<file path="src/rtl/branch_update_queue_pkg.sv">
// Shared widths, the in-flight branch record and the index/counter helpers
// used by the branch update stage.
package branch_update_queue_pkg;

    localparam int DEPTH     = 8;
    localparam int BHR_W     = 4;
    localparam int BHT_IDX_W = 4;
    localparam int PHT_IDX_W = 3 + BHR_W;
    localparam int PTR_W     = $clog2(DEPTH);
    localparam int OCC_W     = PTR_W + 1;

    typedef struct packed {
        logic [31:0]      pc;
        logic [BHR_W-1:0] bhr;
        logic [1:0]       state;
    } rec_t;

    localparam int REC_W = $bits(rec_t);

    // XOR-fold every pc nibble down to one BHT index.
    function automatic logic [BHT_IDX_W-1:0] bht_hash(input logic [31:0] pc);
        logic [BHT_IDX_W-1:0] h;
        h = '0;
        for (int i = 0; i < 32 / BHT_IDX_W; i++) begin
            h = h ^ pc[i*BHT_IDX_W +: BHT_IDX_W];
        end
        return h;
    endfunction

    function automatic logic [PHT_IDX_W-1:0] pht_index(input logic [2:0]       pc_lo,
                                                        input logic [BHR_W-1:0] bhr);
        return {pc_lo, bhr};
    endfunction

    function automatic logic [1:0] sat_update(input logic [1:0] state, input logic taken);
        logic [1:0] nxt;
        if (taken) begin
            nxt = (state == 2'b11) ? 2'b11 : state + 2'd1;
        end else begin
            nxt = (state == 2'b00) ? 2'b00 : state - 2'd1;
        end
        return nxt;
    endfunction

endpackage

</file>
<file path="src/rtl/branch_update_queue_if.sv">
// Prediction, resolution and BHT/PHT write signals of the branch update stage.
// The slave modport is the queue itself, the master modport is its environment.
interface branch_update_queue_if;
    import branch_update_queue_pkg::*;

    logic                 pred_valid;
    logic                 pred_ready;
    logic [31:0]          pred_pc;
    logic [BHR_W-1:0]     pred_bhr;
    logic [1:0]           pred_state;
    logic                 res_valid;
    logic                 res_taken;
    logic                 res_err;
    logic                 mispredict;
    logic                 bht_we;
    logic [BHT_IDX_W-1:0] bht_waddr;
    logic [BHR_W-1:0]     bht_wdata;
    logic                 pht_we;
    logic [PHT_IDX_W-1:0] pht_waddr;
    logic [1:0]           pht_wdata;
    logic [OCC_W-1:0]     occupancy;

    modport slave (
        input  pred_valid, pred_pc, pred_bhr, pred_state, res_valid, res_taken,
        output pred_ready, res_err, mispredict, bht_we, bht_waddr, bht_wdata,
               pht_we, pht_waddr, pht_wdata, occupancy
    );

    modport master (
        output pred_valid, pred_pc, pred_bhr, pred_state, res_valid, res_taken,
        input  pred_ready, res_err, mispredict, bht_we, bht_waddr, bht_wdata,
               pht_we, pht_waddr, pht_wdata, occupancy
    );

endinterface

</file>
<file path="src/rtl/branch_update_queue_fifo.sv">
// Generic synchronous FIFO with push/pop/clear; head visible combinationally, count registered.
// Pushes when full and pops when empty are ignored; clear wins over a same-cycle push.
module branch_update_queue_fifo #(
    parameter int WIDTH = 8,
    parameter int DEPTH = 8
) (
    input  logic                       clk,
    input  logic                       resetn,
    input  logic                       push,
    input  logic [WIDTH-1:0]           push_dat,
    input  logic                       pop,
    input  logic                       clear,
    output logic [WIDTH-1:0]           head_dat,
    output logic                       full,
    output logic                       empty,
    output logic [$clog2(DEPTH):0]     count
);
    localparam int AW = $clog2(DEPTH);

    logic [WIDTH-1:0] mem [DEPTH];
    logic [AW-1:0]    wr_ptr;
    logic [AW-1:0]    rd_ptr;
    logic [AW:0]      cnt;
    logic             do_push;
    logic             do_pop;

    assign full     = (cnt == (AW+1)'(DEPTH));
    assign empty    = (cnt == '0);
    assign do_push  = push & ~full;
    assign do_pop   = pop & ~empty;
    assign head_dat = mem[rd_ptr];
    assign count    = cnt;

    // Pointers are a power-of-two width, so increment wraps modulo DEPTH.
    always_ff @(posedge clk or negedge resetn) begin
        if (!resetn) begin
            wr_ptr <= '0;
            rd_ptr <= '0;
            cnt    <= '0;
        end else if (clear) begin
            wr_ptr <= '0;
            rd_ptr <= '0;
            cnt    <= '0;
        end else begin
            if (do_push) wr_ptr <= wr_ptr + 1'b1;
            if (do_pop)  rd_ptr <= rd_ptr + 1'b1;
            case ({do_push, do_pop})
                2'b10:   cnt <= cnt + 1'b1;
                2'b01:   cnt <= cnt - 1'b1;
                default: cnt <= cnt;
            endcase
        end
    end

    always_ff @(posedge clk) begin
        if (do_push) mem[wr_ptr] <= push_dat;
    end

endmodule

</file>
<file path="src/rtl/branch_update_queue.sv">
// In-order queue of fetch predictions; resolving the head issues one BHT and one PHT write.
// Writes/flags registered (1 cycle after resolve); pred_ready low when full, mispredict flushes all.
module branch_update_queue
    import branch_update_queue_pkg::*;
(
    input  logic                 clk,
    input  logic                 resetn,
    branch_update_queue_if.slave bus
);
    rec_t             push_rec;
    rec_t             head;
    logic             full;
    logic             empty;
    logic [OCC_W-1:0] count;
    logic             pop;
    logic             wrong_path;

    logic                 bht_we_q;
    logic [BHT_IDX_W-1:0] bht_waddr_q;
    logic [BHR_W-1:0]     bht_wdata_q;
    logic                 pht_we_q;
    logic [PHT_IDX_W-1:0] pht_waddr_q;
    logic [1:0]           pht_wdata_q;
    logic                 mispredict_q;
    logic                 res_err_q;

    assign push_rec.pc    = bus.pred_pc;
    assign push_rec.bhr   = bus.pred_bhr;
    assign push_rec.state = bus.pred_state;

    assign pop        = bus.res_valid & ~empty;
    assign wrong_path = pop & (bus.res_taken != head.state[1]);

    // A mispredict clears the whole queue, including any push accepted this cycle.
    branch_update_queue_fifo #(
        .WIDTH (REC_W),
        .DEPTH (DEPTH)
    ) u_fifo (
        .clk      (clk),
        .resetn   (resetn),
        .push     (bus.pred_valid),
        .push_dat (push_rec),
        .pop      (pop),
        .clear    (wrong_path),
        .head_dat (head),
        .full     (full),
        .empty    (empty),
        .count    (count)
    );

    // Updates are built from the recorded bhr snapshot, never from live BHT contents.
    always_ff @(posedge clk or negedge resetn) begin
        if (!resetn) begin
            bht_we_q     <= 1'b0;
            bht_waddr_q  <= '0;
            bht_wdata_q  <= '0;
            pht_we_q     <= 1'b0;
            pht_waddr_q  <= '0;
            pht_wdata_q  <= '0;
            mispredict_q <= 1'b0;
            res_err_q    <= 1'b0;
        end else begin
            bht_we_q     <= pop;
            pht_we_q     <= pop;
            mispredict_q <= wrong_path;
            res_err_q    <= bus.res_valid & empty;
            if (pop) begin
                bht_waddr_q <= bht_hash(head.pc);
                bht_wdata_q <= {head.bhr[BHR_W-2:0], bus.res_taken};
                pht_waddr_q <= pht_index(head.pc[2:0], head.bhr);
                pht_wdata_q <= sat_update(head.state, bus.res_taken);
            end
        end
    end

    assign bus.pred_ready = ~full;
    assign bus.occupancy  = count;
    assign bus.bht_we     = bht_we_q;
    assign bus.bht_waddr  = bht_waddr_q;
    assign bus.bht_wdata  = bht_wdata_q;
    assign bus.pht_we     = pht_we_q;
    assign bus.pht_waddr  = pht_waddr_q;
    assign bus.pht_wdata  = pht_wdata_q;
    assign bus.mispredict = mispredict_q;
    assign bus.res_err    = res_err_q;

endmodule

</file>
<file path="src/flat_wrapper.sv">
// flat-port wrapper written by rule: the top's interface ports become plain ports
module branch_update_queue_flat import branch_update_queue_pkg::*;
  (clk, resetn, bus_pred_valid, bus_pred_pc, bus_pred_bhr, bus_pred_state, bus_res_valid, bus_res_taken, bus_pred_ready, bus_res_err, bus_mispredict, bus_bht_we, bus_bht_waddr, bus_bht_wdata, bus_pht_we, bus_pht_waddr, bus_pht_wdata, bus_occupancy);
  branch_update_queue_if bus_i ();
  input  logic clk;
  input  logic resetn;
  input wire logic [$bits(bus_i.pred_valid)-1:0] bus_pred_valid;
  input wire logic [$bits(bus_i.pred_pc)-1:0] bus_pred_pc;
  input wire logic [$bits(bus_i.pred_bhr)-1:0] bus_pred_bhr;
  input wire logic [$bits(bus_i.pred_state)-1:0] bus_pred_state;
  input wire logic [$bits(bus_i.res_valid)-1:0] bus_res_valid;
  input wire logic [$bits(bus_i.res_taken)-1:0] bus_res_taken;
  output wire logic [$bits(bus_i.pred_ready)-1:0] bus_pred_ready;
  output wire logic [$bits(bus_i.res_err)-1:0] bus_res_err;
  output wire logic [$bits(bus_i.mispredict)-1:0] bus_mispredict;
  output wire logic [$bits(bus_i.bht_we)-1:0] bus_bht_we;
  output wire logic [$bits(bus_i.bht_waddr)-1:0] bus_bht_waddr;
  output wire logic [$bits(bus_i.bht_wdata)-1:0] bus_bht_wdata;
  output wire logic [$bits(bus_i.pht_we)-1:0] bus_pht_we;
  output wire logic [$bits(bus_i.pht_waddr)-1:0] bus_pht_waddr;
  output wire logic [$bits(bus_i.pht_wdata)-1:0] bus_pht_wdata;
  output wire logic [$bits(bus_i.occupancy)-1:0] bus_occupancy;
  assign bus_i.pred_valid = bus_pred_valid;
  assign bus_i.pred_pc = bus_pred_pc;
  assign bus_i.pred_bhr = bus_pred_bhr;
  assign bus_i.pred_state = bus_pred_state;
  assign bus_i.res_valid = bus_res_valid;
  assign bus_i.res_taken = bus_res_taken;
  assign bus_pred_ready = bus_i.pred_ready;
  assign bus_res_err = bus_i.res_err;
  assign bus_mispredict = bus_i.mispredict;
  assign bus_bht_we = bus_i.bht_we;
  assign bus_bht_waddr = bus_i.bht_waddr;
  assign bus_bht_wdata = bus_i.bht_wdata;
  assign bus_pht_we = bus_i.pht_we;
  assign bus_pht_waddr = bus_i.pht_waddr;
  assign bus_pht_wdata = bus_i.pht_wdata;
  assign bus_occupancy = bus_i.occupancy;
  branch_update_queue u_core (.clk(clk), .resetn(resetn), .bus(bus_i));
endmodule
</file>
<file path="config.mk">
export PLATFORM = ihp-sg13g2
export DESIGN_NAME = branch_update_queue_flat
export DESIGN_NICKNAME = d
export VERILOG_FILES = /design/src/rtl/branch_update_queue_pkg.sv /design/src/rtl/branch_update_queue_if.sv /design/src/rtl/branch_update_queue_fifo.sv /design/src/rtl/branch_update_queue.sv /design/src/flat_wrapper.sv
export SDC_FILE = /design/constraint.sdc
export NUM_CORES = 1
export LEC_CHECK = 0
export BUFFER_PORTS_ARGS = -buffer_cell sg13g2_buf_2
export CAP_MARGIN = 20
export CORE_ASPECT_RATIO = 0.9
export CORE_UTILIZATION = 45
export DETAILED_ROUTE_END_ITERATION = 10
export GPL_TIMING_DRIVEN = 0
export HOLD_SLACK_MARGIN = 0.15
export PLACE_DENSITY = 0.71
export REMOVE_ABC_BUFFERS = 1
export SYNTH_ARGS = -nofsm -noshare
export SYNTH_HDL_FRONTEND = slang
export SYNTH_HIERARCHICAL = 1
export SYNTH_SLANG_ARGS = --single-unit
</file>
<file path="constraint.sdc">
create_clock -name clk -period 2 [get_ports clk]
set_input_delay 0 -clock clk [delete_from_list [all_inputs] [get_ports clk]]
set_output_delay 0 -clock clk [all_outputs]
set_load 0.02 [all_outputs]
</file>
; ---- Yosys cells after proc, flatten, opt, wreduce, memory -nomap -nowiden
; Memories as Yosys holds them, arrays and structs flattened.
; Cells that the tools add are included.
[totals]
ff_bits = 30
ram_bits = 304
input_bits = 43
output_inout_bits = 26
wordCells = 52
n_memories = 1
[classes]
addsub = 6
n_eq_ne = 5
mux = 11
n_bitwise = 14
reduce_logical = 5
[mem_list]
columns = memory, depth, word_bits, rd, rd_ports_with_merged_regs, write_ports, line
row1 = u_core.u_fifo.mem, 8, 38, 1, 0, 1, branch_update_queue_fifo.sv:20  ; logic [WIDTH-1:0] mem [DEPTH];
[ops]
columns = op, count
row1 = XOR 4 bit, 7
row2 = 2-to-1 mux 3 bit, 4
row3 = one-hot mux 4 bit (2 select lines), 1
row4 = "adder 3 x 1 -> 3 bit, second input constant", 2
row5 = 2-to-1 mux 2 bit, 3
row6 = AND 1 bit, 5
row7 = "adder 4 x 1 -> 4 bit, second input constant", 1
row8 = "== test 2 bit, second input constant", 2
row9 = "== test 4 bit, second input constant", 1
row10 = zero test 4 bit, 1
row11 = 2-to-1 mux 4 bit, 1
row12 = nonzero test 2 bit, 2
row13 = "subtractor 4 x 1 -> 4 bit, second input constant", 1
row14 = nonzero test 3 bit, 1
row15 = "adder 2 x 1 -> 2 bit, second input constant", 1
row16 = "== test 2 x 1 -> 1 bit, second input constant", 1
row17 = zero test 2 bit, 1
row18 = 2-to-1 mux 1 bit, 2
row19 = NOT 1 bit, 2
row20 = "subtractor 2 x 1 -> 2 bit, second input constant", 1
row21 = inequality test 1 bit, 1

; ---- Longest topological paths before layout
; Gate-level depths: netlist of run 1.
; An unclocked memory read counts as a cell.
[logic_depth]
ltp_word = 8
ltp_mapped = 11
depth_no_buf = 8

; ---- Hierarchy
; The synthesis of run 1 kept the hierarchy.
[modules_own_cells]
columns = module, instances, cells_per_inst, area_each_um2
row1 = branch_update_queue_fifo, 1, 914, 26834.9
row2 = branch_update_queue, 1, 82, 1642.0

; ---- Worst setup path after synthesis of run 1
; OpenSTA, ideal clock, no wires.
[synth_path]
path_type = register -> register
start = register u_core.u_fifo.rd_ptr[2]
end = register u_core.u_fifo.cnt[3], in the netlist u_core/u_fifo/count[3]
setup_ns = 0.121
t_arrival_ns = 1.461
required_ns = 1.879
path_slack_ns = 0.418
path_stages_with_launch = 12
n_path_buf = 3
synth_period_minus_slack_ns = 1.582
path_cell_list = dfrbpq_1 > buf_2 > buf_2 > mux4_1 > mux2_1 > xnor2_1 > nor2_1 > buf_1 > nand2b_1 > nor2_1 > a22oi_1 > nand2b_1
[synth_rtl]
columns = item, line
row1 = "start, declared", branch_update_queue_fifo.sv:22  ; logic [AW-1:0] rd_ptr;
row2 = "start signal, assigned", branch_update_queue_fifo.sv:46  ; if (do_pop) rd_ptr <= rd_ptr + 1'b1;
row3 = "end signal, assigned", branch_update_queue_fifo.sv:48  ; 2'b10: cnt <= cnt + 1'b1;
row4 = "end signal, assigned", branch_update_queue_fifo.sv:49  ; 2'b01: cnt <= cnt - 1'b1;
row5 = "end signal, assigned", branch_update_queue_fifo.sv:50  ; default: cnt <= cnt;
row6 = "end, declared", branch_update_queue_fifo.sv:23  ; logic [AW:0] cnt;

==> flow_summary_export.csv, run 1 <==
group,metric,value,unit
timing,fmax,0.5409,GHz
worst_setup_path,crit_arrival,2040,ps
place,dpl.hpwl,34.18,mm
logic_synthesis,avgSynthCellArea,28.59,um2
timing,relSlewSlack,82.63,%
finish,drive_above_1_share,13.02,%
finish,areaGrowthSynthToFinish,17.97,%
clocking,clock_latency,320,ps
timing,finalSetupViolCount,0,
worst_setup_path,crit_chain,"buf_2 -> buf_1 -> mux4_1 -> mux2_1 -> xnor2_1 -> xnor2_1 -> xnor2_1 -> o21ai_1",
detailed_routing,wl,47.84,mm
logic_synthesis,yosysSeqAreaShare,56.94,%
worst_setup_path,cpPeakStageDelay,390,ps
min_path,worstHoldPathType,"input port to flip-flop",
finish,diodes,0,
finish,final_nets,1490,
finish,fillers,3085,
logic_synthesis,synth_cell_types,34,
pwr,power,27.99,mW
clocking,cts.clk_slew.worst_paths,30,ps
global_routing,grt_overflow_total,0,
finish,final_cell_mix,"mux2_1 (333), dfrbpq_1 (331), tiehi (304), buf_2 (99), mux4_1 (76)",
logic_synthesis,syn_area,0.02848,mm2
floorplan,rows,62,
worst_setup_path,endpoint_kind,"flip-flop",
worst_setup_path,crit_slowest_cell,"buf_1",
clocking,numCtsBuffers,51,
floorplan,ioPinCount,69,
floorplan,core,0.06198,mm2
worst_setup_path,crit_fanout,8,
job,cap_violations,0,
timing,finalMaxSlewViolations,0,
timing,drv_fanout,0,
pwr,ir_drop,7890,uV
detailed_routing,dr_total_vias,8530,
timing,fin_skew,9.960,ps
worst_setup_path,critPathLaunchType,"flip-flop",
global_routing,antenna_found_initial,0,
clocking,clockRootBuffer,"buf_8",
global_routing,grt_util_all_layers,7.597,%
floorplan,dieArea,0.08214,mm2
detailed_routing,avgViaCountPerCell,5.875,
floorplan,die-height,273.7,um
pwr,power_density,833.3,mW/mm2
finish,mostFrequentLayoutCell,"mux2_1",
timing,finalCritPeriodShare,92.44,%
global_routing,grt_pass1_wl,72.84,mm
worst_setup_path,crit_required,2190,ps
clocking,htreeDepth,3,
worst_setup_path,crit_type,"flip-flop to flip-flop",
global_routing,grt_max_degree,9,
clocking,cts_tree,"done",
clocking,clock-sinks,331,
timing,fin_crit,1849,ps
floorplan,start_util,45.94,%
detailed_routing,drc,0,
worst_setup_path,cp_top_family,"buffers and inverters",
floorplan,nWellTaps,0,
detailed_routing,first_pass_iters,4,
logic_synthesis,ys.flop_type,"dfrbpq_1",
pwr,power_leakage,2041,nW
floorplan,fp.dieW,300.2,um
detailed_routing,drt-initial-drc-count,357,
outcome,status,"finished, final reports clean",
global_routing,grt_pass1_vias,9700,
finish,post-route-util,54.20,%
worst_setup_path,cpMostUsedCell,"xnor2_1",
place,place.gp.congestion,0.4572,
clocking,ctsLongestPathBuffers,3,
logic_synthesis,ys_seq_elements,331,
timing,hold_viol,0,
detailed_routing,antenna_left,0,
place,portBuffers,68,
worst_setup_path,path_buf_inv,2,
detailed_routing,routedWlPerCell,32.94,um
timing,worst_pin_slew,435.6,ps
logic_synthesis,ys_warn_count,5,
logic_synthesis,syn_inst,996,
==> synth_stat cells (6+ instances only) <==
cell type,n,area (um2)
buf_16,11,499.0
dfrbpq_1,331,16220
nand3_1,7,63.50
mux2_1,333,6042
o21ai_1,8,72.58
nor2_1,14,101.6
nand2_1,11,79.83
buf_4,12,174.2
buf_8,19,448.2
mux2_2,17,339.3
buf_2,15,136.1
xnor2_1,34,493.5
and2_1,6,54.43
buf_1,56,406.4
inv_1,10,54.43
mux4_1,76,2896
==> sequential cells by signal, summed over array words and instances (netlist names) <==
register	count
u_core/bus.bht_waddr	4
u_core/bus.bht_wdata	3
u_core/bus.mispredict	1
u_core/bus.pht_waddr	5
u_core/bus.pht_wdata	2
u_core/bus.pht_we	1
u_core/bus.res_err	1
u_core/u_fifo/count	4
u_core/u_fifo/mem	304
u_core/u_fifo/rd_ptr	3
u_core/u_fifo/wr_ptr	3
==> where the power goes <==
part / total, mW / switching, mW / internal, mW
Clock: 5.83 / 1.96 / 3.87
Combinational: 7.73 / 3.02 / 4.72
Sequential: 14.4 / 1.05 / 13.4
==> cells by family (layout without fill, tap and decap cells) <==
family	after synthesis	in the layout	share of synthesized area [%]
AO/OA/AOI/OAI	19	19	0.7261
XOR/XNOR	36	36	1.835
buffers and inverters	123	276	6.034
flip-flops	331	331	56.94
multiplexers	426	426	32.58
other	1	304	0.02549
AND/OR/NAND/NOR	60	60	1.860
==> final cells by class <==
type | instances | area, um2 | area share (%)
flip-flops and latches | 331 | 16220 | 48.27
multi-input cells | 541 | 10550 | 31.39
clock buffers | 58 | 2435 | 7.248
tie cells | 304 | 2206 | 6.567
repair buffers | 208 | 2137 | 6.362
inverters | 10 | 54.43 | 0.1620
==> worst register-to-register path, delay by kind of cell, from the launching register on <==
kind / cells / stage delay (ps)
multiplexers: 2 / 470
buffers and inverters: 2 / 580
AO/OA/AOI/OAI: 1 / 80
XOR/XNOR: 3 / 370
flip-flops: 1 / 220
==> path summary, 6_finish.rpt <==
path,start,end,slack (ps),cells after the start
max,u_core/u_fifo/rd_ptr[2],u_core/bus.bht_waddr[1],150,8
min,bus_res_valid,u_core/bus.res_err,220,3
max reg2reg,u_core/u_fifo/rd_ptr[2],u_core/bus.bht_waddr[1],150,8
min reg2reg,u_core/bus.bht_waddr[0],u_core/bus.bht_waddr[0],280,2
max in group asynchronous,resetn,u_core/bus.pht_waddr[6],890,5
min in group asynchronous,resetn,u_core/bus.pht_waddr[3],250,2
==> layer usage <==
metal / wire length [um] / vias to the layer above / global-route usage (%)
Metal1: - / 4552 / -
Metal2: 25550 / 3902 / 18.06
Metal3: 21570 / 76 / 12.70
Metal4: 718 / 0 / 0.06628
Metal5: 0 / - / 0
==> what timing repair did <==
item | in CTS | in global routing
cloned | 0 | 0
hold buffers | 42 | 0
gates resized for setup | 30 | 19
endpoints found under the setup margin | 88 | 101
setup buffers | 0 | 2
pin swaps | 0 | 1
hold endpoints to repair | 323 | 0
==> metrics by stage <==
step | setup WS, ps | cell area (um2) | hold slack, ps | TNS [ps] | cells
after floorplan | -1782 | 29010 | 86.54 | -99720 | 1186
after global placement | -2842 | 29630 | 164.8 | -462860 | 1254
after detailed placement | -557.1 | 30340 | 166.5 | -6633 | 1352
after CTS | 3.086 | 33530 | 191.9 | 0 | 1450
after global routing | -0.5966 | 33600 | 198.8 | -0.5966 | 1452
final | 151.3 | 33600 | 217.4 | 0 | 1452
No activity file was read; power rests on OpenSTA's default activity.
==> run 2: changes to the inputs <==
Settings changed: PLACE_DENSITY 0.71 to 0.7, SYNTH_HIERARCHICAL 1 to default.
==> flow_summary_export.csv, run 2 <==
group,metric,value,unit
worst_setup_path,crit_required,2200,ps
timing,finalSetupViolCount,0,
pwr,power,28.37,mW
clocking,cts.clk_slew.worst_paths,30,ps
global_routing,antenna_found_initial,0,
logic_synthesis,ys.flop_type,"dfrbpq_1",
clocking,htreeDepth,3,
logic_synthesis,avgSynthCellArea,25.99,um2
clocking,ctsLongestPathBuffers,3,
logic_synthesis,synthXorXnorAreaFrac,7.014,%
pwr,power_density,836.2,mW/mm2
detailed_routing,drt-initial-drc-count,287,
floorplan,dieArea,0.08287,mm2
logic_synthesis,synthTopCellsByCount,"dfrbpq_1 (331), mux2_1 (316), xnor2_1 (88)",
timing,tns,0,ps
finish,areaGrowthSynthToFinish,17.94,%
finish,largest_register_ff_count,304,
timing,drv_fanout,0,
logic_synthesis,ys_seq_elements,331,
logic_synthesis,synthSimpleGateAreaFrac,3.677,%
timing,rsz0062_at_grt,"true",
detailed_routing,wl_metal3,21.57,mm
job,cap_violations,0,
clocking,clock_latency,320,ps
place,place.gp.congestion,0.4573,
timing,finalCritPeriodShare,95.87,%
pwr,power_leakage,2097,nW
clocking,clockRootBuffer,"buf_8",
worst_setup_path,crit_chain,"buf_2 -> buf_2 -> buf_4 -> mux4_1 -> mux2_1 -> xnor2_1 -> nor2_2 -> buf_4 -> nor3_1 -> a21o_1",
floorplan,fp.dieW,301.5,um
detailed_routing,avgViaCountPerCell,5.694,
min_path,worstHoldPathType,"input port to flip-flop",
timing,fin_crit,1917,ps
detailed_routing,metal4_length,216,um
floorplan,rows,63,
timing,relSlewSlack,80.13,%
floorplan,nWellTaps,0,
logic_synthesis,syn_inst,1107,
timing,finalMaxSlewViolations,0,
floorplan,core,0.06333,mm2
logic_synthesis,synthMuxAreaShare,25.50,%
logic_synthesis,yosys-top-cells-area,"dfrbpq_1 (56%), mux2_1 (20%), mux4_1 (5.6%)",
logic_synthesis,synth_cell_types,34,
logic_synthesis,synth_comb_area_leader,"multiplexers",
detailed_routing,routedWlPerCell,30.37,um
outcome,status,"finished, final reports clean",
finish,diodes,0,
finish,drive_above_1_share,11.51,%
worst_setup_path,crit_type,"flip-flop to flip-flop",
timing,hold_ws,244.8,ps
finish,final_nets,1602,
clocking,numCtsBuffers,51,
detailed_routing,dr_total_vias,8906,
logic_synthesis,synth_compound_area_share,1.709,%
detailed_routing,antenna_left,0,
clocking,clock-sinks,331,
pwr,ir_drop,15380,uV
finish,largest-register,"u_core.u_fifo.mem",
worst_setup_path,crit_slowest_cell,"mux4_1",
logic_synthesis,post-synth-top-count-cell,"dfrbpq_1",
floorplan,start_util,45.42,%
worst_setup_path,crit_arrival,2120,ps
worst_setup_path,critPathLaunchType,"flip-flop",
finish,final_cell_mix,"dfrbpq_1 (331), mux2_1 (316), tiehi (304), buf_2 (98), xnor2_1 (88)",
place,dpl_cell_area,0.03060,mm2
timing,fin_skew,5.455,ps
logic_synthesis,syn_area,0.02877,mm2
worst_setup_path,cpPeakStageDelay,260,ps
detailed_routing,drc,0,
global_routing,grt_overflow_total,0,
worst_setup_path,endpoint_kind,"flip-flop",
logic_synthesis,synth_largest_area_cell,"dfrbpq_1",
logic_synthesis,ys_warn_count,1,
global_routing,grt_util_all_layers,7.443,%
worst_setup_path,crit_fanout,8,
detailed_routing,wl_metal2,25.72,mm
logic_synthesis,synth_top_area_share,56.37,%
detailed_routing,wl,47.51,mm
timing,fmax,0.5215,GHz
place,portBuffers,68,
global_routing,grt_max_degree,9,
floorplan,ioPinCount,69,
detailed_routing,routed.top_layer,"Metal4",
clocking,cts_tree,"done",
floorplan,die-height,274.9,um
place,dpl.hpwl,34.94,mm
global_routing,grt_pass1_vias,10020,
finish,design_area,0.03393,mm2
finish,fillers,3219,
logic_synthesis,yosysSeqAreaShare,56.37,%
timing,worst_pin_slew,498.3,ps
global_routing,grt_pass1_wl,72.35,mm
timing,hold_viol,0,
finish,mostFrequentLayoutCell,"dfrbpq_1",
detailed_routing,first_pass_iters,4,
## run 2: through the flow
| stage | utilization [%] | worst slack (ps) | std cells |
|---|---|---|---|
| CTS | 53.39 | 6.440 | 1558 |
| detailed placement | 48.32 | -394.4 | 1457 |
| finish | 53.57 | 82.57 | 1564 |
| floorplan | - | -760.0 | 1300 |
| global placement | 47.30 | -2094 | 1368 |
| global route | 53.57 | -22.02 | 1564 |
## run 2: timing repair
action                                 4_1_cts  5_1_grt
endpoints found under the hold margin      322        0
hold buffers                                42        0
setup buffers                                2        7
setup endpoints to repair                   69      127
pin swaps                                    2        5
gates resized for setup                     24       24
## run 2: kinds of logic (layout without fill, tap and decap cells)
kind of cell | after synthesis | count (layout)
muxes | 358 | 358
DFF | 331 | 331
xor gates and xnor gates | 139 | 139
and+or+nand+nor | 115 | 115
buffers and inverters | 113 | 267
AOI/OAI and AO/OA | 50 | 50
other | 1 | 304
## run 2: final timing paths
check	from	end	slack [ps]	cells after the start
max	u_core.u_fifo.rd_ptr[0]	u_core.u_fifo.rd_ptr[0]	80	10
min	bus_res_valid	u_core.bus.res_err	240	3
max reg2reg	u_core.u_fifo.rd_ptr[0]	u_core.u_fifo.rd_ptr[0]	80	10
min reg2reg	u_core.bus.pht_waddr[5]	u_core.bus.pht_waddr[5]	290	2
max in group asynchronous	resetn	u_core.u_fifo.wr_ptr[0]	650	6
min in group asynchronous	resetn	u_core.bus.pht_waddr[3]	480	3
## run 2: cell type report
| class | count | area [um2] | area share [%] |
|---|---|---|---|
| Timing Repair Buffer | 206 | 2145 | 6.322 |
| Multi-Input combinational cell | 662 | 10910 | 32.15 |
| Inverter | 3 | 16.33 | 0.04813 |
| Sequential cell | 331 | 16220 | 47.80 |
| Tie cell | 304 | 2206 | 6.503 |
| Clock buffer | 58 | 2435 | 7.177 |
## run 2: worst max-delay path: cells and delay by family (launching register included)
kind                      cells  cell delay [ps]
xor gates and xnor gates      1              140
and+or+nand+nor               2              170
DFF                           1              230
muxes                         2              450
AOI/OAI and AO/OA             1              120
buffers and inverters         4              690
## run 2: report_power, final
part | switching [mW] | internal [mW]
combinational | 3.12 | 4.60
sequential | 1.30 | 13.5
clock | 1.97 | 3.87
total | 6.40 | 22.0
## run 2: layer usage
layer | global-route usage, % | vias up
Metal5 | 0 | -
Metal4 | 0 | 0
Metal2 | 17.57 | 4065
Metal3 | 12.60 | 54
Metal1 | - | 4787
